`config.mk`:
```
export PLATFORM = ihp-sg13g2
export DESIGN_NAME = remote_cmd_tx
export DESIGN_NICKNAME = d
export VERILOG_FILES = /design/src/rtl/remote_cmd_pkg.sv /design/src/rtl/remote_cmd_baud.sv /design/src/rtl/remote_cmd_tx.sv
export SDC_FILE = /design/constraint.sdc
export NUM_CORES = 1
export LEC_CHECK = 0
export BUFFER_PORTS_ARGS = -buffer_cell sg13g2_buf_2
export CAP_MARGIN = 40
export CORE_UTILIZATION = 58
export DETAILED_ROUTE_END_ITERATION = 16
export GPL_TIMING_DRIVEN = 0
export PLACE_DENSITY = 0.8
export SYNTH_ARGS = -nofsm -noshare
export SYNTH_HDL_FRONTEND = slang
export SYNTH_SLANG_ARGS = --single-unit
```
`constraint.sdc`:
```
create_clock -name sys_clk -period 1.87 [get_ports sys_clk]
set_clock_uncertainty 0.2 [all_clocks]
set_input_delay 0.374 -clock sys_clk [delete_from_list [all_inputs] [get_ports sys_clk]]
set_output_delay 0.374 -clock sys_clk [all_outputs]
set_load 0.03 [all_outputs]
```
`src/rtl/remote_cmd_pkg.sv`:
```
// Shared constants for the remote command UART transmitter: state encoding,
// motor/servo wire codes and the command-byte packer.
package remote_cmd_pkg;

  typedef enum logic [1:0] {
    ST_IDLE,
    ST_START,
    ST_DATA,
    ST_STOP
  } state_e;

  localparam int unsigned CMD_W  = 8;
  localparam int unsigned CODE_W = 3;

  localparam logic [CODE_W-1:0] MOTOR_HALT     = 3'b000;
  localparam logic [CODE_W-1:0] MOTOR_FORWARD  = 3'b011;
  localparam logic [CODE_W-1:0] MOTOR_BACKWARD = 3'b110;

  localparam logic [CODE_W-1:0] SERVO_HOLD     = 3'b000;
  localparam logic [CODE_W-1:0] SERVO_LEFT     = 3'b011;
  localparam logic [CODE_W-1:0] SERVO_RIGHT    = 3'b110;
  localparam logic [CODE_W-1:0] SERVO_STRAIGHT = 3'b101;

  typedef struct packed {
    logic [CODE_W-1:0] motor;
    logic [CODE_W-1:0] servo;
    logic [1:0]        pad;
  } cmd_byte_t;

  // Map the 2-bit request fields onto the on-wire command byte.
  function automatic logic [CMD_W-1:0] encode_cmd(input logic [1:0] motor,
                                                  input logic [1:0] servo);
    cmd_byte_t c;
    case (motor)
      2'd1:    c.motor = MOTOR_FORWARD;
      2'd2:    c.motor = MOTOR_BACKWARD;
      default: c.motor = MOTOR_HALT;
    endcase
    case (servo)
      2'd1:    c.servo = SERVO_LEFT;
      2'd2:    c.servo = SERVO_RIGHT;
      2'd3:    c.servo = SERVO_STRAIGHT;
      default: c.servo = SERVO_HOLD;
    endcase
    c.pad = 2'b00;
    return c;
  endfunction

endpackage

```
`src/rtl/remote_cmd_baud.sv`:
```
// Bit-period timer: bit_tick_o is high for the last cycle of every DIV-cycle
// bit window, with the window realigned by restart_i.
module remote_cmd_baud #(
  parameter int unsigned DIV = 108
) (
  input  logic clk_i,
  input  logic rst_i,
  input  logic restart_i,
  output logic bit_tick_o
);

  localparam int unsigned CNT_W = (DIV > 1) ? $clog2(DIV) : 1;
  localparam logic [CNT_W-1:0] CNT_LAST = CNT_W'(DIV - 1);

  logic [CNT_W-1:0] cnt_q, cnt_d;
  logic             tick_q;

  always_comb begin
    cnt_d = cnt_q + CNT_W'(1);
    if (restart_i || (cnt_q == CNT_LAST)) cnt_d = '0;
  end

  // Tick is registered off the next count so it lines up with cnt_q == DIV-1.
  always_ff @(posedge clk_i or posedge rst_i) begin
    if (rst_i) begin
      cnt_q  <= '0;
      tick_q <= 1'b0;
    end else begin
      cnt_q  <= cnt_d;
      tick_q <= (cnt_d == CNT_LAST);
    end
  end

  assign bit_tick_o = tick_q;

endmodule

```
`src/rtl/remote_cmd_tx.sv`:
```
// Remote command UART transmitter (8N1). Define REMOTE_CMD_KEEPALIVE_EN to
// resend the last command after KEEPALIVE_CYCLES consecutive idle cycles.
module remote_cmd_tx
  import remote_cmd_pkg::*;
#(
  parameter int unsigned SYS_CLK_FREQ     = 100_000_000,
  parameter int unsigned BAUD_RATE        = 921600,
  parameter int unsigned KEEPALIVE_CYCLES = 10_000_000
) (
  input  logic       sys_clk,
  input  logic       rst,
  input  logic       req_valid,
  output logic       req_ready,
  input  logic [1:0] req_motor,
  input  logic [1:0] req_servo,
  output logic       tx_pin,
  output logic       busy
);

  localparam int unsigned DIV   = SYS_CLK_FREQ / BAUD_RATE;
  localparam int unsigned BIT_W = 3;

  state_e             state_q;
  logic               tx_pin_q;
  logic               busy_q;
  logic               req_ready_q;
  logic [CMD_W-1:0]   shift_q;
  logic [CMD_W-1:0]   last_cmd_q;
  logic [BIT_W-1:0]   bit_cnt_q;

  logic               bit_tick;
  logic               accept_c;
  logic               ka_fire_c;
  logic               start_c;
  logic [CMD_W-1:0]   next_byte_c;

  assign accept_c    = req_valid && req_ready_q;
  assign start_c     = (state_q == ST_IDLE) && (accept_c || ka_fire_c);
  assign next_byte_c = accept_c ? encode_cmd(req_motor, req_servo) : last_cmd_q;

  remote_cmd_baud #(
    .DIV(DIV)
  ) u_baud (
    .clk_i     (sys_clk),
    .rst_i     (rst),
    .restart_i (start_c),
    .bit_tick_o(bit_tick)
  );

`ifdef REMOTE_CMD_KEEPALIVE_EN
  localparam int unsigned KA_W = $clog2(KEEPALIVE_CYCLES + 1);
  localparam logic [KA_W-1:0] KA_LAST = KA_W'(KEEPALIVE_CYCLES - 1);

  logic [KA_W-1:0] idle_cnt_q;

  // A real request at the expiry cycle takes priority via next_byte_c.
  assign ka_fire_c = (state_q == ST_IDLE) && (idle_cnt_q == KA_LAST);

  always_ff @(posedge sys_clk or posedge rst) begin
    if (rst) begin
      idle_cnt_q <= '0;
    end else if ((state_q != ST_IDLE) || start_c) begin
      idle_cnt_q <= '0;
    end else begin
      idle_cnt_q <= idle_cnt_q + KA_W'(1);
    end
  end
`else
  logic unused_keepalive;

  assign ka_fire_c        = 1'b0;
  assign unused_keepalive = ^{32'(KEEPALIVE_CYCLES), last_cmd_q};
`endif

  // Frame sequencer; every output is a register updated here.
  always_ff @(posedge sys_clk or posedge rst) begin
    if (rst) begin
      state_q     <= ST_IDLE;
      tx_pin_q    <= 1'b1;
      busy_q      <= 1'b0;
      req_ready_q <= 1'b1;
      shift_q     <= '0;
      last_cmd_q  <= '0;
      bit_cnt_q   <= '0;
    end else begin
      case (state_q)
        ST_IDLE: begin
          if (start_c) begin
            state_q     <= ST_START;
            tx_pin_q    <= 1'b0;
            busy_q      <= 1'b1;
            req_ready_q <= 1'b0;
            shift_q     <= next_byte_c;
            last_cmd_q  <= next_byte_c;
          end
        end
        ST_START: begin
          if (bit_tick) begin
            state_q   <= ST_DATA;
            tx_pin_q  <= shift_q[0];
            shift_q   <= {1'b0, shift_q[CMD_W-1:1]};
            bit_cnt_q <= '0;
          end
        end
        ST_DATA: begin
          if (bit_tick) begin
            if (bit_cnt_q == BIT_W'(CMD_W - 1)) begin
              state_q  <= ST_STOP;
              tx_pin_q <= 1'b1;
            end else begin
              tx_pin_q  <= shift_q[0];
              shift_q   <= {1'b0, shift_q[CMD_W-1:1]};
              bit_cnt_q <= bit_cnt_q + BIT_W'(1);
            end
          end
        end
        ST_STOP: begin
          if (bit_tick) begin
            state_q     <= ST_IDLE;
            busy_q      <= 1'b0;
            req_ready_q <= 1'b1;
          end
        end
        default: state_q <= ST_IDLE;
      endcase
    end
  end

  assign tx_pin    = tx_pin_q;
  assign busy      = busy_q;
  assign req_ready = req_ready_q;

endmodule

```
==> results of run 1 <==
cells in the final DEF, fill, tap and decap left out, types with 5 or more instances in the layout:
cell	instances
dfrbpq_1	31
mux2_1	17
inv_1	15
buf_2	12
nor2_1	11
buf_4	10
buf_1	10
o21ai_1	8
nand3_1	6
xnor2_1	6
a21oi_1	6
nand2_1	6
mux2_2	5
and2_1	5
kinds of logic after synthesis:
family	synth area share
AOI/OAI and AO/OA	0.07107
muxes	0.1441
xor gates and xnor gates	0.04100
DFF	0.5362
and+or+nand+nor	0.1409
buffers and inverters	0.06663
worst paths after layout:
| path | from | end | slack, ns | depth (start not counted) |
|---|---|---|---|---|
| worst max-delay path | req_ready | shift_q[3] | 0.25 | 8 |
| worst min-delay path | last_cmd_q[1] | last_cmd_q[1] | 0.07 | 1 |
| worst max register to register | req_ready | shift_q[3] | 0.25 | 8 |
| worst min register to register | last_cmd_q[1] | last_cmd_q[1] | 0.07 | 1 |
| max in group asynchronous | rst | shift_q[3] | 0.61 | 5 |
| min in group asynchronous | rst | state_q[0] | 0.30 | 3 |
cells in the mapped netlist, types with 2 or more instances:
library cell / count
a21oi_1: 6
o21ai_1: 8
buf_8: 3
buf_2: 3
nand2b_1: 2
xor2_1: 2
nand3b_1: 2
nand3_1: 6
a22oi_1: 3
nand2_1: 6
mux2_1: 17
nor2_1: 11
xnor2_1: 6
a221oi_1: 2
dfrbpq_1: 31
inv_1: 14
nor3_1: 3
and2_1: 5
nand4_1: 2
nor2b_1: 2
mux2_2: 5
where the power goes:
group	total, W	internal (W)	switching (W)
registers	0.00110	0.00104	0.0000570
logic	0.000274	0.000141	0.000133
clock network	0.000328	0.000177	0.000151
final cells by class:
| class | instances | area (µm²) |
|---|---|---|
| Clock buffer | 9 | 130.6 |
| Buffer | 7 | 112.5 |
| Fill cell | 218 | 1613 |
| Multi-Input combinational cell | 94 | 1125 |
| Clock inverter | 1 | 5.443 |
| Inverter | 14 | 76.20 |
| Timing Repair Buffer | 19 | 154.2 |
| Sequential cell | 31 | 1519 |
layer usage:
metal   global-route usage  vias to the layer above  routed length (µm)
Metal3             0.08851                       40                1718
Metal4            0.004021                        0                 199
Metal2              0.1519                      508                2156
Metal5                   0                        -                   0
Metal1                   -                      579                   -
sequential cells by signal, summed over array words and instances (netlist names):
name and cells:
bit_cnt_q 3, busy 1, last_cmd_q 7, req_ready 1
shift_q 8, state_q 2, tx_pin 1, u_baud.bit_tick_o 1
u_baud.cnt_q 7
through the flow:
step,std cells,setup slack (ns),util
2_1_floorplan,146,0.5520,-
3_3_place_gp,155,0.2992,0.6153
3_5_place_dp,165,0.08689,0.6307
4_1_cts,175,0.2520,0.6594
5_1_grt,175,0.1563,0.6594
6_report,175,0.2505,0.6594
worst max-delay path: cells and delay by family (launching register included):
| kind | cells | cell delay [ns] |
|---|---|---|
| compound gates | 2 | 0.20 |
| mux | 1 | 0.21 |
| simple gates | 1 | 0.11 |
| flops | 1 | 0.21 |
| buf+inv | 4 | 0.58 |
==> impl_metrics.csv, run 1 <==
group,metric,value,unit
clocking,hold_buffer_count_at_cts,0,
grt,grt_pass1_vias,1177,
grt,grt_start_max_net_pins,9,
clocking,worst_setup_hold_path_clk_slew,0.04,ns
place,port-buffer-count,9,
detailed_routing,drt_wl_total,4073,µm
clocking,cts.sink_count,31,
setup_path,timing.critical_path.fanout_max,8,
yosys,syn_nets,153,
yosys,synth.cell_area,0.002832,mm²
detailed_routing,first_iter_violations,88,
yosys,top_cells_by_area_synth,"dfrbpq_1, mux2_1, mux2_2, xnor2_1, nor2_1",
timing,slew-limit-headroom,0.9085,
detailed_routing,dr_total_vias,1127,
yosys,yosysSeqAreaShare,0.5362,
yosys,netlist_instances,146,
clocking,post_cts_setup_driven_buffer_insertion_count,0,
run,cap_viol_max_count,0,
timing,number_of_failing_hold_endpoints_at_the_final_stage,0,
yosys,synth_top_area_cell,"dfrbpq_1",
timing,fmaxAchievable,0.6175,GHz
detailed_routing,detail-route-antenna-nets,0,
detailed_routing,routed_wire_length_per_instance,23.27,µm
clocking,number_of_h_tree_levels,3,
clocking,cts-buffers-inserted,9,
timing,worst_hold_slack,0.07413,ns
die,dieArea,0.01100,mm²
setup_path,setup.worst_path.end_class,"register",
timing,setup_repair_after_global_routing_missed_its_margin,"false",
grt,grt_first_pass_wirelength,7005,µm
die,die_h,104.9,µm
grt,grt_use_total,0.05896,
die,io_pins,10,
place,place.detailed.hpwl,3001,µm
yosys,syn_avg_cell_area,19.40,µm²
power_and_ir_drop,leakage_power,120.1,nW
timing,finalCritPeriodShare,0.8660,
yosys,synthDistinctLibCells,28,
die,n_tap_cell,0,
clocking,root_buffer,"buf_4",
place,dpl-instance-area,0.002987,mm²
setup_path,crit_slowest_cell,"dfrbpq_1",
die,rows,18,
clocking,clkLatencyLatePin,0.21,ns
setup_path,cp_data_required_time,1.76,ns
power_and_ir_drop,max-vdd-ir-drop,5841,µV
timing,report.final.setup_viol,0,
yosys,ys_seq_elements,31,
worst_hold_path,type_of_the_tightest_min_delay_check,"register to register",
power_and_ir_drop,power.density,544.9,mW/mm²
die,die_width,104.9,µm
timing,worst-slew-pin-transition,0.2294,ns
clocking,cts_tree,"built",
timing,drv_fanout,0,
die,floorplan.initialDensity,0.5981,
grt,grt_remaining_overflow,0,
detailed_routing,drt-pass1-iter-count,4,
setup_path,crit_path_frequent_cell,"buf_1",
run_status,run_status,"complete, no violations",
layout,layout.nets,183,
clocking,cts_resized,0,
layout,finalInstanceArea,0.003123,mm²
grt,initial_antenna_violation_count,0,
die,core_area,0.004736,mm²
yosys,share_of_the_synthesized_area_in_the_top_cell_type,0.5362,
power_and_ir_drop,finalPower,0.001701,W
setup_path,worst_ep_arrival_time,1.51,ns
detailed_routing,drc,0,
yosys,ys_dominant_reg_cell,"dfrbpq_1",
layout,n_antenna_cell,0,
timing,final-max-slew-violation-count,0,
clocking,cts_buffer_depth,2,
setup_path,crit_path_max_incr_delay,0.21,ns
setup_path,setup.worst_path.class,"register to register",
yosys,ys.warnings.count,1,
layout,drive_gt1_frac,0.1886,
place,place.gp.congestion,0.4629,
timing,final.min_clock_period,1.619,ns
detailed_routing,drt-vias-per-instance,6.440,
timing,fin_setup_tns,0,ns
layout,layout-area-overhead-vs-synth,10.25,%
setup_path,critPathLaunchType,"register",
setup_path,crit_chain,"nand2b_2, buf_8, buf_1, o21ai_1, a22oi_1, buf_4, buf_1, mux2_1",
(Power assumes the default switching activity.)
==> inputs of run 2 (changes only) <==
--- a/config.mk
+++ b/config.mk
@@ -5,7 +5,7 @@
 export SDC_FILE = /design/constraint.sdc
 export NUM_CORES = 1
 export LEC_CHECK = 0
-export BUFFER_PORTS_ARGS = -buffer_cell sg13g2_buf_2
+export BUFFER_PORTS_ARGS = -buffer_cell sg13g2_buf_1
 export CAP_MARGIN = 40
 export CORE_UTILIZATION = 58
 export DETAILED_ROUTE_END_ITERATION = 16
==> run 2 against run 1 <==
Power fell by 0.37%. Combinational power down 3%. First-iteration DRC count fell by 32%. Hold slack improved by 0.0015 ns. Largest cell class unchanged. Largest power group unchanged.
==> impl_metrics.csv, run 2 (synthesis gave the netlist of run 1 again) <==
group,metric,value,unit
layout,regMostFlops,"shift_q",
layout,drive_gt1_frac,0.1371,
worst_hold_path,type_of_the_tightest_min_delay_check,"register to register",
detailed_routing,detail-route-antenna-nets,0,
timing,number_of_failing_hold_endpoints_at_the_final_stage,0,
setup_path,timing.critical_path.fanout_max,8,
timing,worst_hold_slack,0.07559,ns
run,cap_viol_max_count,0,
detailed_routing,route.metal3.wl,1707,µm
clocking,root_buffer,"buf_4",
power_and_ir_drop,internal_power,0.001357,W
detailed_routing,wire_length_on_metal4,151,µm
timing,final-max-slew-violation-count,0,
clocking,cts.sink_count,31,
detailed_routing,dr_total_vias,1141,
power_and_ir_drop,pwr-share-seq,0.647,
clocking,worst_setup_hold_path_clk_slew,0.04,ns
clocking,post_cts_setup_driven_buffer_insertion_count,0,
timing,report.final.setup_viol,0,
die,core_area,0.004736,mm²
grt,grt_pass1_vias,1165,
detailed_routing,routed_wire_length_per_instance,23.42,µm
timing,fin_setup_tns,0,ns
die,dieArea,0.01100,mm²
die,io_pins,10,
layout,largestRegisters,"shift_q (8), last_cmd_q (7), u_baud.cnt_q (7)",
setup_path,critPathLaunchType,"register",
layout,n_fill_cell,229,
layout,n_antenna_cell,0,
power_and_ir_drop,power.density,545.7,mW/mm²
place,port-buffer-count,9,
timing,finalCritPeriodShare,0.8754,
detailed_routing,drc,0,
timing,worst-slew-pin-transition,0.2301,ns
die,floorplan.initialDensity,0.5981,
clocking,clkLatencyLatePin,0.21,ns
power_and_ir_drop,power_share_of_the_clock_group,0.195,
power_and_ir_drop,combPwrFrac,0.157,
die,die_h,104.9,µm
place,place.detailed.hpwl,3023,µm
die,die_width,104.9,µm
layout,max_ffs_per_register,8,
clocking,cts-buffers-inserted,9,
clocking,hold_buffer_count_at_cts,0,
timing,slew-limit-headroom,0.9083,
detailed_routing,drt_wl_total,4099,µm
die,n_tap_cell,0,
clocking,cts_buffer_depth,2,
grt,grt_start_max_net_pins,9,
timing,fmaxAchievable,0.6109,GHz
layout,layout-area-overhead-vs-synth,9.673,%
place,place.gp.congestion,0.4630,
run_status,run_status,"complete, no violations",
detailed_routing,detail_route.wirelength.metal2,2240,µm
power_and_ir_drop,leakage_power,119.9,nW
power_and_ir_drop,power.switching,0.0003383,W
timing,setup_repair_after_global_routing_missed_its_margin,"false",
timing,final.min_clock_period,1.637,ns
grt,grt_first_pass_wirelength,7113,µm
grt,grt_remaining_overflow,0,
setup_path,setup.worst_path.end_class,"register",
die,rows,18,
detailed_routing,first_iter_violations,60,
timing,drv_fanout,0,
setup_path,cp_data_required_time,1.77,ns
clocking,cts_resized,0,
clocking,cts_tree,"built",
layout,layout_commonest_cell,"dfrbpq_1",
layout,layout.nets,183,
detailed_routing,drt-pass1-iter-count,4,
power_and_ir_drop,finalPower,0.001695,W
power_and_ir_drop,sw_frac_of_total,0.1996,
grt,initial_antenna_violation_count,0,
power_and_ir_drop,max-vdd-ir-drop,5152,µV
detailed_routing,drt-vias-per-instance,6.520,
layout,most-common-layout-cells,"dfrbpq_1, buf_1, mux2_1",
clocking,number_of_h_tree_levels,3,
grt,grt_use_total,0.06089,
setup_path,worst_ep_arrival_time,1.53,ns
setup_path,setup.worst_path.class,"register to register",
run 2: cell count changes in the layout (fill, tap and decap cells not counted):
cell | previous run | this run
buf_2 | 12 | 3
buf_1 | 10 | 19
run 2: layer usage:
| metal | vias up | global-route usage | part of all wire |
|---|---|---|---|
| Metal1 | 582 | - | - |
| Metal2 | 520 | 0.1649 | 0.55 |
| Metal3 | 39 | 0.08851 | 0.42 |
| Metal4 | 0 | 0 | 0.037 |
| Metal5 | - | 0 | 0 |
run 2: metrics by stage:
stage	util	setup slack, ns	cell area, µm²	cells
after global routing	0.6559	0.1729	3106	175
after floorplan	-	0.5520	2832	146
after detailed placement	0.6272	0.06468	2970	165
after CTS	0.6559	0.2523	3106	175
final	0.6559	0.2330	3106	175
after global placement	0.6119	0.3027	2898	155
run 2: cell type report:
type	count	area, µm²	share of cell area
flip-flops and latches	31	1519	0.4889
clock buffers	9	130.6	0.04206
repair buffers	19	137.9	0.04439
multi-input cells	94	1125	0.3622
plain buffers	7	112.5	0.03622
clock inverters	1	5.443	0.001752
inverters	14	76.20	0.02453
run 2: power groups by stage:
stage / Clock, W / Sequential (W) / Combinational (W)
final: 0.000331 / 0.00110 / 0.000267
after global routing: 0.000367 / 0.00111 / 0.000296
after CTS: 0.000337 / 0.00110 / 0.000268
after detailed placement: 0 / 0.00111 / 0.000266
after global placement: 0 / 0.00110 / 0.000249
after floorplan: 0 / 0.00109 / 0.000214
run 2: path summary, 6_finish.rpt:
path                               start             to  slack, ns  depth (start not counted)
hold / removal             last_cmd_q[0]  last_cmd_q[0]       0.08                          1
setup / recovery               req_ready     shift_q[6]       0.23                          8
setup reg to reg               req_ready     shift_q[6]       0.23                          8
hold reg to reg            last_cmd_q[0]  last_cmd_q[0]       0.08                          1
max in group asynchronous            rst  last_cmd_q[3]       0.62                          5
min in group asynchronous            rst     state_q[0]       0.29                          3
run 2: critical path, cell delays in order, from the launching register on:
cell and delay (ns):
dfrbpq_1 0.21, nand2b_2 0.11, buf_8 0.07, buf_1 0.20, o21ai_1 0.10, a22oi_1 0.09
buf_4 0.11, buf_1 0.21, mux2_1 0.22
